## config.mk

```make
export PLATFORM = asap7
export DESIGN_NAME = spi_pad_rx
export DESIGN_NICKNAME = d
export VERILOG_FILES = /design/src/rtl/pad_link_pkg.sv /design/src/rtl/sync_edge.sv /design/src/rtl/spi_pad_rx.sv
export SDC_FILE = /design/constraint.sdc
export NUM_CORES = 1
export LEC_CHECK = 0
export BUFFER_PORTS_ARGS = -buffer_cell BUFx2_ASAP7_75t_R
export CAP_MARGIN = 20
export CORE_UTILIZATION = 56
export CORNER = WC
export DETAILED_ROUTE_END_ITERATION = 6
export PLACE_DENSITY_LB_ADDON = 0.25
export SETUP_SLACK_MARGIN = 40.0
export SLEW_MARGIN = 5
export SYNTH_ARGS = -nofsm -noshare
export SYNTH_HDL_FRONTEND = slang
export SYNTH_HIERARCHICAL = 1
export SYNTH_MINIMUM_KEEP_SIZE = 0
export SYNTH_SLANG_ARGS = --single-unit
```

## constraint.sdc

```tcl
# times in ps, capacitances in fF
create_clock -name system_clock -period 1160 [get_ports system_clock]
set_input_delay 58 -clock system_clock [delete_from_list [all_inputs] [get_ports system_clock]]
set_output_delay 58 -clock system_clock [all_outputs]
set_load 1 [all_outputs]
```

## src/rtl/pad_link_pkg.sv

```systemverilog
// Shared definitions for controller-pad link receivers: frame layout,
// receiver states and the frame checksum helper.
package pad_link_pkg;

    localparam logic [7:0]  HEADER     = 8'hA5;
    localparam int unsigned FRAME_BITS = 32;
    localparam logic [7:0]  CHK_XOR    = 8'hFF;

    typedef enum logic {
        ST_IDLE = 1'b0,
        ST_RX   = 1'b1
    } rx_state_e;

    // Received frame, first byte on the wire in the top byte.
    typedef struct packed {
        logic [7:0] header;
        logic [7:0] data_hi;
        logic [7:0] data_lo;
        logic [7:0] chk;
    } pad_frame_t;

    // Checksum the sender places in the last byte of a frame.
    function automatic logic [7:0] pad_chk(input logic [7:0] hi, input logic [7:0] lo);
        return hi ^ lo ^ CHK_XOR;
    endfunction

endpackage

```

## src/rtl/sync_edge.sv

```systemverilog
// Two-flop synchroniser for one asynchronous input, followed by a history
// flop. level, rise and fall are all registered and mutually aligned, so a
// data line sampled with level lines up with a clock line's rise pulse.
module sync_edge (
    input  logic system_clock,
    input  logic reset_n,
    input  logic din,
    output logic level,
    output logic rise,
    output logic fall
);

    logic meta_q;
    logic sync_q;

    // Synchronise, keep one cycle of history and register the edge pulses.
    always_ff @(posedge system_clock) begin
        if (!reset_n) begin
            meta_q <= 1'b0;
            sync_q <= 1'b0;
            level  <= 1'b0;
            rise   <= 1'b0;
            fall   <= 1'b0;
        end else begin
            meta_q <= din;
            sync_q <= meta_q;
            level  <= sync_q;
            rise   <= sync_q & ~level;
            fall   <= ~sync_q & level;
        end
    end

endmodule

```

## src/rtl/spi_pad_rx.sv

```systemverilog
// Mode-0 SPI slave receiving 32-bit controller button frames. A frame is
// checked on chip-select release and, if good, its button word is
// presented atomically; the word falls back to all-released on link loss.
module spi_pad_rx
    import pad_link_pkg::*;
#(
    parameter int unsigned BITS           = 12,
    parameter logic [7:0]  HEADER         = pad_link_pkg::HEADER,
    parameter int unsigned TIMEOUT_CYCLES = 2400000
) (
    input  logic            system_clock,
    input  logic            reset_n,
    input  logic            spi_sck,
    input  logic            spi_mosi,
    input  logic            spi_cs_n,
    output logic [BITS-1:0] buttons,
    output logic            frame_ok,
    output logic            frame_err,
    output logic            link_up
);

    localparam int unsigned CNT_W   = 6;
    localparam int unsigned TMO_W   = (TIMEOUT_CYCLES > 1) ? $clog2(TIMEOUT_CYCLES) : 1;
    localparam logic [CNT_W-1:0] CNT_FULL = CNT_W'(FRAME_BITS);
    localparam logic [CNT_W-1:0] CNT_OVF  = CNT_W'(FRAME_BITS + 1);
    localparam logic [TMO_W-1:0] TMO_LAST = TMO_W'(TIMEOUT_CYCLES - 1);

    logic sck_rise;
    logic sck_level;
    logic sck_fall;
    logic mosi_level;
    logic mosi_rise;
    logic mosi_fall;
    logic cs_level;
    logic cs_rise;
    logic cs_fall;

    rx_state_e        state_q,   state_d;
    logic [CNT_W-1:0] bit_cnt_q, bit_cnt_d;
    logic [31:0]      shift_q,   shift_d;
    logic [TMO_W-1:0] tmo_cnt_q, tmo_cnt_d;
    logic [BITS-1:0]  buttons_d;
    logic             frame_ok_d;
    logic             frame_err_d;
    logic             link_up_d;

    pad_frame_t       frame;
    logic [15:0]      frame_data;
    logic             frame_good;
    logic             unused_sync;

    sync_edge u_sync_sck (
        .system_clock (system_clock),
        .reset_n      (reset_n),
        .din          (spi_sck),
        .level        (sck_level),
        .rise         (sck_rise),
        .fall         (sck_fall)
    );

    sync_edge u_sync_mosi (
        .system_clock (system_clock),
        .reset_n      (reset_n),
        .din          (spi_mosi),
        .level        (mosi_level),
        .rise         (mosi_rise),
        .fall         (mosi_fall)
    );

    sync_edge u_sync_cs (
        .system_clock (system_clock),
        .reset_n      (reset_n),
        .din          (spi_cs_n),
        .level        (cs_level),
        .rise         (cs_rise),
        .fall         (cs_fall)
    );

    // Only the SCK rise, MOSI level and CS edges matter to the receiver.
    assign unused_sync = ^{sck_level, sck_fall, mosi_rise, mosi_fall, cs_level};

    // Frame check against the shift register as it stands at CS release.
    assign frame      = pad_frame_t'(shift_q);
    assign frame_data = {frame.data_hi, frame.data_lo};
    assign frame_good = (bit_cnt_q == CNT_FULL) &&
                        (frame.header == HEADER) &&
                        (frame.chk == pad_chk(frame.data_hi, frame.data_lo));

    // State and output registers.
    always_ff @(posedge system_clock) begin
        if (!reset_n) begin
            state_q   <= ST_IDLE;
            bit_cnt_q <= '0;
            shift_q   <= '0;
            tmo_cnt_q <= '0;
            buttons   <= '1;
            frame_ok  <= 1'b0;
            frame_err <= 1'b0;
            link_up   <= 1'b0;
        end else begin
            state_q   <= state_d;
            bit_cnt_q <= bit_cnt_d;
            shift_q   <= shift_d;
            tmo_cnt_q <= tmo_cnt_d;
            buttons   <= buttons_d;
            frame_ok  <= frame_ok_d;
            frame_err <= frame_err_d;
            link_up   <= link_up_d;
        end
    end

    // Next state: link timeout first, then frame commit overrides it.
    always_comb begin
        state_d     = state_q;
        bit_cnt_d   = bit_cnt_q;
        shift_d     = shift_q;
        tmo_cnt_d   = tmo_cnt_q;
        buttons_d   = buttons;
        frame_ok_d  = 1'b0;
        frame_err_d = 1'b0;
        link_up_d   = link_up;

        if (link_up) begin
            if (tmo_cnt_q == TMO_LAST) begin
                buttons_d = '1;
                link_up_d = 1'b0;
                tmo_cnt_d = '0;
            end else begin
                tmo_cnt_d = tmo_cnt_q + TMO_W'(1);
            end
        end else begin
            tmo_cnt_d = '0;
        end

        case (state_q)
            ST_IDLE: begin
                if (cs_fall) begin
                    state_d   = ST_RX;
                    bit_cnt_d = '0;
                    shift_d   = '0;
                end
            end
            ST_RX: begin
                if (cs_rise) begin
                    state_d = ST_IDLE;
                    if (frame_good) begin
                        buttons_d  = frame_data[BITS-1:0];
                        frame_ok_d = 1'b1;
                        link_up_d  = 1'b1;
                        tmo_cnt_d  = '0;
                    end else begin
                        frame_err_d = 1'b1;
                    end
                end else if (sck_rise) begin
                    shift_d = {shift_q[30:0], mosi_level};
                    if (bit_cnt_q != CNT_OVF) begin
                        bit_cnt_d = bit_cnt_q + CNT_W'(1);
                    end
                end
            end
            default: state_d = ST_IDLE;
        endcase
    end

endmodule

```

# Word-level counts from Yosys, hierarchy flattened
# Index checks and enable logic that the tools add are counted.
dict set report totals {
  reg_bits 88
  input_bits 5
  output_inout_bits 15
}
dict set report op_classes {
  n_bitwise 9
  reduce_logical 5
  addsub 2
  eq_ne 9
  n_mux 29
}
# op count
set ops {}
lappend ops {{22-bit two-way mux} 5}
lappend ops {{32-bit two-way mux} 3}
lappend ops {{32-bit case mux with 2 select lines} 1}
lappend ops {{12-bit two-way mux} 5}
lappend ops {{6-bit two-way mux} 4}
lappend ops {{22-bit by 1-bit adder with 22-bit output (second input constant)} 1}
lappend ops {{22-bit equality test (second input constant)} 1}
lappend ops {{6-bit case mux with 2 select lines} 1}
lappend ops {{1-bit two-way mux} 9}
lappend ops {{8-bit equality test} 1}
lappend ops {{8-bit equality test (second input constant)} 1}
lappend ops {{8-bit inverter} 1}
lappend ops {{8-bit XOR} 1}
lappend ops {{6-bit by 1-bit adder with 6-bit output (second input constant)} 1}
lappend ops {{6-bit equality test (second input constant)} 1}
lappend ops {{2-bit by 1-bit inequality test with 1-bit output (second input constant)} 3}
lappend ops {{6-bit inequality test (second input constant)} 1}
lappend ops {{3-bit AND reduction} 2}
lappend ops {{1-bit inverter} 4}
lappend ops {{4-bit AND reduction} 1}
lappend ops {{1-bit bitwise AND} 3}
lappend ops {{1-bit logical AND} 2}
lappend ops {{2-bit inequality test (second input constant)} 1}
lappend ops {{1-bit case mux with 2 select lines} 1}

# Longest topological paths before layout
# Gate-level depths: netlist of run 1.
dict set report logic_depth {
  ltp_word 7
  mapped_depth 7
}

# Hierarchy
# The synthesis of run 1 kept the hierarchy.
# module cells_per_inst area_per_inst_um2 n_inst
set by_module_without_submodules {}
lappend by_module_without_submodules {spi_pad_rx 428 56.323 1}
lappend by_module_without_submodules {sync_edge 15 2.304 3}

# Least setup slack after synthesis of run 1
# Ideal clock, no wire load.
dict set report synth_path {
  path_type {register to register}
  start {register tmo_cnt_q[0]}
  end {register tmo_cnt_q[19]}
  path_stages_with_launch 7
  path_slack_ps 658.0
  t_arrival_ps 472.8
  cell_sequence {DFFHQNx1 OR5x2 OR4x1 BUFx6f OR5x1 XOR2x2 AND3x2}
}
dict set report synth_between {
  elab_chain_cells 6
  elab_cells_between_ends 7
  classes_between {1 x add/sub; 1 x eq/ne; 5 x mux}
}
# item line_no
set synth_rtl {}
lappend synth_rtl {{start: declaration} spi_pad_rx.sv:41} ;# logic [TMO_W-1:0] tmo_cnt_q, tmo_cnt_d;
lappend synth_rtl {{start signal: assignment} spi_pad_rx.sv:104} ;# tmo_cnt_q <= tmo_cnt_d;
lappend synth_rtl {{22-bit by 1-bit adder with 22-bit output or 22-bit equality test (tied branches)} {spi_pad_rx.sv:129, spi_pad_rx.sv:124}}
lappend synth_rtl {{22-bit two-way mux *} spi_pad_rx.sv:124} ;# if (tmo_cnt_q == TMO_LAST) begin
lappend synth_rtl {{22-bit two-way mux *} spi_pad_rx.sv:123} ;# if (link_up) begin
lappend synth_rtl {{22-bit two-way mux} spi_pad_rx.sv:146} ;# if (frame_good) begin
lappend synth_rtl {{22-bit two-way mux} spi_pad_rx.sv:144} ;# if (cs_rise) begin
lappend synth_rtl {{22-bit two-way mux *} spi_pad_rx.sv:135} ;# case (state_q)
# Mark *: on every way between the ends. The rest lies on a longest branch, timed or not.
# A chain may end at the register's enable or synchronous reset.

# Worst setup path after layout of run 1
dict set report layout_path {
  start {register state_q}
  end {register tmo_cnt_q[20]}
}
dict set report layout_between {
  elab_chain_cells 1
}
# item line_no
set layout_rtl {}
lappend layout_rtl {{start: declaration} spi_pad_rx.sv:38} ;# rx_state_e state_q, state_d;
lappend layout_rtl {{start signal: assignment} spi_pad_rx.sv:101} ;# state_q <= state_d;
lappend layout_rtl {{22-bit two-way mux} spi_pad_rx.sv:135}
# Every way passes these cells.

==> results of run 1 <==
layer usage:
| metal | vias up | track usage (%) | wire (µm) |
|---|---|---|---|
| M2 | 2116 | 17.7 | 399 |
| M6 | 0 | 0 | 0 |
| M7 | - | 0 | 0 |
| M5 | 0 | 2.57 | 17 |
| M1 | 1596 | - | - |
| M3 | 147 | 14.9 | 434 |
| M4 | 17 | 1.75 | 53 |
what timing repair did:
item / 4_1_cts / 5_1_grt
setup endpoints to repair: 0 / 0
hold buffers: 6 / 0
hold endpoints to repair: 3 / 0
critical path, stage by stage, from the launching register on:
cell	delay (ps)
DFFHQNx1	86
BUFx2	89
INVx1	131
NAND2x1	50
OR5x1	53
OR3x1	115
AND4x2	85
through the flow:
step,hold WS (ps),total power (µW),cell area (µm²),setup slack [ps],utilization (%)
after CTS,22.2,125,65.7,524,61.4
final,27.1,124,65.7,519,61.4
after global routing,15.5,127,65.7,487,61.4
after detailed placement,78.0,76.9,63.1,538,59.0
after floorplan,65.1,76.7,61.6,658,-
after global placement,77.9,76.9,63.1,545,59.0
worst paths after layout:
path	from	end	slack (ps)	cells past startpoint
max	state_q	tmo_cnt_q[20]	519	6
min	spi_mosi	u_sync_mosi/meta_q	27	4
max reg2reg	state_q	tmo_cnt_q[20]	519	6
min reg2reg	u_sync_sck/level	u_sync_sck/rise	75	1
registers in the layout (all words and copies together) (netlist names), 6 cells and up:
name	flops
buttons	12
frame	32
bit_cnt_q	6
tmo_cnt_q	22
report_power, final:
part | internal [µW] | leakage (µW) | total (µW) | switching [µW]
Sequential | 70.5 | 0.232 | 70.9 | 0.159
Clock | 25.1 | 0.0394 | 49.7 | 24.6
Combinational | 0.897 | 0.605 | 3.28 | 1.77
final cells by class:
| type | count | area (µm²) |
|---|---|---|
| fill | 560 | 41.3 |
| multi-input combinational | 293 | 31.3 |
| sequential | 88 | 25.7 |
| inverter | 50 | 2.32 |
| tap | 76 | 2.22 |
| timing repair buffer | 28 | 2.06 |
| clock buffer | 13 | 1.85 |
| clock inverter | 3 | 0.292 |
==> results.json, run 1 <==
{
  "outcome": "finished clean",
  "die-height_um": 12.5,
  "crit_type": "flop to flop",
  "avgViaCountPerCell": 7.03,
  "slew_headroom_pct": 23.1,
  "power_density_nw_per_um2": 1890,
  "nets": 475,
  "skew_ps": 12.2,
  "io_buffer_count": 19,
  "cts_tree": "done",
  "route.detailed.drc": 0,
  "grt_setup_unrepaired": "no",
  "maxCapViolCount": 0,
  "finalHoldViolCount": 0,
  "die_area_um2": 156,
  "initial_core_util_pct": 57.6,
  "end_kind": "flop",
  "insertion_delay_ps": 105,
  "avgSynthCellArea_um2": 0.133,
  "hold_path.class": "input pin to flop",
  "leakagePower_uw": 0.876,
  "clk_path_buf_depth": 2,
  "worst_pin_slew_ps": 246,
  "via_count": 3876,
  "ant_nets": 0,
  "track_usage_pct": 7.57,
  "worstPathArrival_ps": 720,
  "grt_pass1_wl_um": 1550,
  "gp_congestion": 0.549,
  "synth_cells": 463,
  "synth.net_count": 468,
  "synth_area_um2": 61.6,
  "postCtsSetupRepairBufs": 0,
  "report.final.slew_viol_count": 0,
  "fmax_mhz": 1560,
  "cp.required_ps": 1239,
  "wl_per_cell_um": 1.64,
  "htreeDepth": 3,
  "first_iter_violations": 94,
  "final.period_utilization_pct": 55.2,
  "layout_commonest_cell": "DFFHQNx1",
  "dp.cells": 529,
  "cts-root-buf": "BUFx2",
  "die_w_um": 12.5,
  "cts_resized": 0,
  "antenna_cells": 0,
  "min_period_ps": 641,
  "core_area_um2": 107,
  "grt_overflow": 0,
  "routed_wl_um": 904,
  "layout-drive-gt1-share_pct": 32.6,
  "rows": 38,
  "finalSetupViolCount": 0,
  "grt_pass1_vias": 3614,
  "grt_max_degree": 39,
  "yosys_warnings": 35,
  "area_growth_syn_to_layout_pct": 6.53,
  "final_cell_count_no_fill": 551,
  "cp_max_fo": 26,
  "cts_buffers": 9,
  "setup_tns_ps": 0,
  "crit_path_start_kind": "flop",
  "path_clk_slew_ps": 64,
  "ios": 20,
  "layout_common_cells": "DFFHQNx1 (88), INVx1 (45), AND2x2 (43), BUFx2 (36), OR3x1 (29)",
  "firstDrtPassIters": 3,
  "ir_drop_v": 0.00100,
  "numClockSinks": 88,
  "hpwlAfterDp_um": 618
}
(Power assumes the default switching activity.)
==> run 2: changes to the inputs <==
==> constraint.sdc (replaced) <==
# times in ps, capacitances in fF
create_clock -name system_clock -period 665 [get_ports system_clock]
set_input_delay 33.25 -clock system_clock [delete_from_list [all_inputs] [get_ports system_clock]]
set_output_delay 33.25 -clock system_clock [all_outputs]
set_load 1 [all_outputs]
==> run 2 against run 1 <==
Effect of this change: global-route usage is 0.16 points higher; sequential cell count stayed put; highest routed layer unchanged; first-iteration DRC count is 84% higher; clock-buffer cell count is 2 lower.
==> results.json, run 2 (synthesis gave the netlist of run 1 again) <==
{
  "min_period_ps": 533,
  "layout_common_cells": "DFFHQNx1 (88), INVx1 (45), AND2x2 (43), BUFx2 (39), OR3x1 (29)",
  "path_clk_slew_ps": 68,
  "slew_headroom_pct": 21.0,
  "fill_cells": 586,
  "finish.utilization_pct": 61.0,
  "skew_ps": 10.2,
  "io_buffer_count": 19,
  "crit_path_top_delay_cell": "DFFHQNx1",
  "rows": 38,
  "fmax_mhz": 1880,
  "firstDrtPassIters": 3,
  "first_iter_violations": 173,
  "outcome": "finished clean",
  "wl_m4_um": 59,
  "antenna_cells": 0,
  "max_stage_delay_ps": 120,
  "wl_per_cell_um": 1.65,
  "crit_path_start_kind": "flop",
  "core_area_um2": 107,
  "grt_pass1_wl_um": 1580,
  "cp.required_ps": 746,
  "ir_drop_v": 0.00151,
  "end_kind": "flop",
  "worst_pin_slew_ps": 253,
  "rr_endpoint": "tmo_cnt_q[19]",
  "postCtsSetupRepairBufs": 0,
  "die_w_um": 12.5,
  "path_delay_family": "simple AND/OR/NAND/NOR gates",
  "crit_type": "flop to flop",
  "cts_tree": "done",
  "hpwlAfterDp_um": 628,
  "endpoint": "tmo_cnt_q[19]",
  "power_density_nw_per_um2": 2880,
  "clk_path_buf_depth": 2,
  "track_usage_pct": 7.73,
  "worstPathArrival_ps": 614,
  "m2_length_um": 407,
  "ios": 20,
  "grt_pass1_vias": 3629,
  "finalSetupViolCount": 0,
  "gp_congestion": 0.554,
  "nets": 480,
  "worstSetupPathDepth": 5,
  "startpoint": "tmo_cnt_q[0]",
  "grt_setup_unrepaired": "no",
  "hold_path.class": "input pin to flop",
  "cts-root-buf": "BUFx2",
  "r2r_start": "tmo_cnt_q[0]",
  "via_count": 3889,
  "ant_nets": 0,
  "routed-wl-m3_um": 432,
  "insertion_delay_ps": 101,
  "dp_worst_setup_slack_ps": 146,
  "initial_core_util_pct": 57.6,
  "cp_cell_sequence": "OR5x2 -> OR4x1 -> OR5x1 -> XOR2x2 -> AND3x2",
  "routed_wl_um": 915,
  "finalHoldViolCount": 0,
  "leakagePower_uw": 0.865,
  "layout-drive-gt1-share_pct": 33.3,
  "avgViaCountPerCell": 6.99,
  "cp_max_fo": 8,
  "die-height_um": 12.5,
  "layout_commonest_cell": "DFFHQNx1",
  "report.final.slew_viol_count": 0,
  "grt_max_degree": 39,
  "r2r_cells": 5,
  "worst_slack_ps": 132,
  "numClockSinks": 88,
  "area_growth_syn_to_layout_pct": 5.82,
  "setup_tns_ps": 0,
  "die_area_um2": 156,
  "reg2reg_setup_slack_ps": 132,
  "grt_overflow": 0,
  "cts_buffers": 9,
  "largest_reg_flops": 32,
  "htreeDepth": 3,
  "final.period_utilization_pct": 80.2,
  "cp_num_buf_inv": 0,
  "maxCapViolCount": 0,
  "route.detailed.drc": 0
}
## run 2: cell types whose count changed in the layout (fill, tap and decap cells not counted)
| cell | change |
|---|---|
| BUFx10 | -1 |
| INVx3 | +4 |
| BUFx2 | +3 |
| BUFx4f | +1 |
| BUFx3 | +1 |
| INVx6 | -1 |
| BUFx6f | +1 |
| INVx5 | -1 |
| BUFx24 | -2 |
## run 2: how the worst min path moves through the flow
stage	startpoint	endpoint	slack, ps	cells past startpoint
2_1_floorplan	reset_n	u_sync_sck/rise	40	1
3_3_place_gp	spi_sck	u_sync_sck/meta_q	69	2
3_5_place_dp	spi_cs_n	u_sync_cs/meta_q	69	2
4_1_cts	reset_n	frame_err	19	3
5_1_grt	reset_n	frame_err	12	3
6_report	reset_n	frame_err	23	3
## run 2: metrics by stage
step	hold WS (ps)	instances	total power, µW	cell area [µm²]
after global placement	68.8	530	134	63.2
after floorplan	40.4	463	133	61.6
after detailed placement	68.7	530	134	63.2
after CTS	19.0	556	189	65.2
after global routing	12.4	556	194	65.2
final	23.2	556	188	65.2
## run 2: area by class of cell
type                    instances  area (µm²)  area share (%)
flip-flops and latches         88        25.7            39.3
clock buffers                  11       0.889            1.36
inverters                      50        2.32            3.55
clock inverters                 5       0.365           0.559
well taps                      76        2.22            3.40
multi-input cells             293        31.3            47.9
repair buffers                 33        2.51            3.85
## run 2: tightest hold or removal path, delay by kind of cell
family | cells | cell delay [ps]
and+or+nand+nor | 1 | 39
buffers and inverters | 2 | 76
## run 2: per-layer routing
layer | up-vias | track usage (%) | share of wire (%)
M7 | - | 0 | 0
M6 | 0 | 0 | 0
M5 | 0 | 2.33 | 1.6
M4 | 16 | 2.28 | 6.4
M3 | 142 | 14.8 | 47
M2 | 2125 | 18.5 | 44
M1 | 1606 | - | -
## run 2: timing repair
item,4_1_cts,5_1_grt
gates resized for setup,0,0
hold buffers,10,0
hold endpoints to repair,5,0
## run 2: where the power goes
part / switching (µW) / leakage (µW) / internal [µW]
registers: 0.283 / 0.232 / 123
clock network: 41.0 / 0.0176 / 17.6
logic: 3.20 / 0.615 / 1.85
total: 44.5 / 0.865 / 142
==> run 3: changes to the inputs <==
--- a/config.mk
+++ b/config.mk
@@ -7,7 +7,7 @@
 export LEC_CHECK = 0
 export BUFFER_PORTS_ARGS = -buffer_cell BUFx2_ASAP7_75t_R
 export CAP_MARGIN = 20
-export CORE_UTILIZATION = 56
+export CORE_UTILIZATION = 55
 export CORNER = WC
 export DETAILED_ROUTE_END_ITERATION = 6
 export PLACE_DENSITY_LB_ADDON = 0.25
==> constraint.sdc (replaced) <==
# times in ps, capacitances in fF
create_clock -name system_clock -period 485 [get_ports system_clock]
set_input_delay 24.25 -clock system_clock [delete_from_list [all_inputs] [get_ports system_clock]]
set_output_delay 24.25 -clock system_clock [all_outputs]
set_load 1 [all_outputs]
==> run 3 against run 2 <==
Effect of this change: largest power group unchanged; total power rose by 46%; final area rose by 5.2%; first-iteration DRC count fell by 28%; sequential share of layout area fell by 2.0 points; setup slack got worse by 100 ps; utilization rose by 2.5 points; via count rose by 3.7%; sequential power rose by 37%; clock power rose by 66%; fmax rose by 18%; critical endpoint unchanged; critical path type unchanged.
==> results.json, run 3 (synthesis gave the netlist of run 1 again) <==
{
  "ant_nets": 0,
  "area_growth_syn_to_layout_pct": 11.4,
  "die_area_um2": 158,
  "end_kind": "flop",
  "finalHoldViolCount": 0,
  "hold_path.class": "input pin to flop",
  "rr_endpoint": "tmo_cnt_q[19]",
  "hold_path.startpoint": "reset_n",
  "fmax_mhz": 2210,
  "first_iter_violations": 124,
  "gp_congestion": 0.546,
  "grt_pass1_wl_um": 1630,
  "cts_tree": "done",
  "crit_path_start_kind": "flop",
  "firstDrtPassIters": 4,
  "routed_wl_um": 973,
  "initial_core_util_pct": 57.0,
  "multi_input_area_um2": 31.4,
  "grt_busiest_layer": "M2",
  "grtUsagem2_pct": 16.9,
  "min_to": "link_up",
  "power_uw": 274,
  "grt_overflow": 0,
  "report.final.slew_viol_count": 0,
  "reg2reg_setup_slack_ps": 32,
  "insertion_delay_ps": 103,
  "r2r_cells": 5,
  "rows": 38,
  "hpwlAfterDp_um": 671,
  "ir_drop_v": 0.00280,
  "antenna_cells": 0,
  "ios": 20,
  "cp_cell_sequence": "OR5x2 -> OR4x1 -> OR5x1 -> XOR2x2 -> AND3x2",
  "min_period_ps": 453,
  "maxCapViolCount": 0,
  "final.period_utilization_pct": 93.4,
  "finish.utilization_pct": 63.5,
  "fill_cells": 539,
  "grt_setup_unrepaired": "yes",
  "r2r_start": "tmo_cnt_q[0]",
  "crit_type": "flop to flop",
  "outcome": "finished clean",
  "crit_path_top_delay_cell": "DFFHQNx1",
  "worstHoldPathCells": 5,
  "cts-root-buf": "BUFx2",
  "worst_pin_slew_ps": 170,
  "nets": 516,
  "cp_max_fo": 3,
  "leakagePower_uw": 0.947,
  "grt_max_degree": 64,
  "power_density_nw_per_um2": 4000,
  "avgViaCountPerCell": 6.82,
  "track_usage_pct": 7.59,
  "regArea_um2": 25.7,
  "skew_ps": 10.8,
  "layout_commonest_cell": "DFFHQNx1",
  "route.detailed.drc": 0,
  "slew_headroom_pct": 46.8,
  "max_stage_delay_ps": 93,
  "wl_per_cell_um": 1.65,
  "grtUsagem3_pct": 15.7,
  "grt_pass1_vias": 3742,
  "htreeDepth": 3,
  "largest_reg_flops": 32,
  "startpoint": "tmo_cnt_q[0]",
  "core_area_um2": 108,
  "die-height_um": 12.6,
  "cp.required_ps": 574,
  "path_clk_slew_ps": 64,
  "layout_common_cells": "DFFHQNx1 (88), BUFx2 (72), INVx1 (45), AND2x2 (43), OR3x1 (29)",
  "die_w_um": 12.6,
  "finalSetupViolCount": 0,
  "io_buffer_count": 19,
  "use_m4_pct": 2.81,
  "worstPathArrival_ps": 542,
  "numClockSinks": 88,
  "clk_path_buf_depth": 2,
  "via_count": 4031,
  "cts_buffers": 9,
  "layout-drive-gt1-share_pct": 38.4
}
## run 3: where the power goes
part	internal, µW	leakage [µW]	switching, µW
Combinational	2.84	0.687	4.51
Clock	44.2	0.0275	53.0
Sequential	169	0.232	0.413
## run 3: area by class of cell
cell class                      count  area share [%]
Tap cell                           76            3.23
Sequential cell                    88            37.4
Timing Repair Buffer               69            7.84
Clock inverter                      1           0.106
Clock buffer                       14            2.27
Inverter                           50            3.38
Multi-Input combinational cell    293            45.8
## run 3: layer usage
| metal | vias up | routed length (µm) |
|---|---|---|
| M7 | - | 0 |
| M6 | 0 | 0 |
| M5 | 0 | 12 |
| M4 | 16 | 66 |
| M3 | 153 | 489 |
| M2 | 2186 | 404 |
| M1 | 1676 | - |
## run 3: timing repair
| item | CTS | global route |
|---|---|---|
| hold buffers | 12 | 0 |
| endpoints found under the setup margin | 35 | 21 |
| hold endpoints to repair | 5 | 0 |
| setup buffers | 12 | 5 |
| resized for setup | 2 | 3 |
| pin swaps | 5 | 7 |
## run 3: worst max-delay path by stage
stage,endpoint,slack [ps],cells after the start
finish,tmo_cnt_q[19],32,5
global route,tmo_cnt_q[19],21,5
CTS,tmo_cnt_q[19],29,5
detailed placement,tmo_cnt_q[19],30,5
global placement,tmo_cnt_q[19],36,5
floorplan,tmo_cnt_q[19],-17,6
## run 3: metrics by stage
| stage | instances | cell area, µm² | setup TNS (ps) | setup slack [ps] | hold WS, ps |
|---|---|---|---|---|---|
| 3_5_place_dp | 547 | 64.5 | 0 | 30.4 | 59.8 |
| 2_1_floorplan | 463 | 61.6 | -16.9 | -16.9 | 31.4 |
| 5_1_grt | 591 | 68.6 | 0 | 21.4 | 8.92 |
| 6_report | 591 | 68.6 | 0 | 31.8 | 18.5 |
| 3_3_place_gp | 547 | 64.5 | 0 | 35.6 | 59.4 |
| 4_1_cts | 586 | 67.9 | 0 | 28.8 | 14.7 |
## run 3: critical path, delay by kind of cell, from the launching register on
family	cells	cell delay (ps)
XOR/XNOR	1	59
flip-flops	1	93
AND/OR/NAND/NOR	4	285
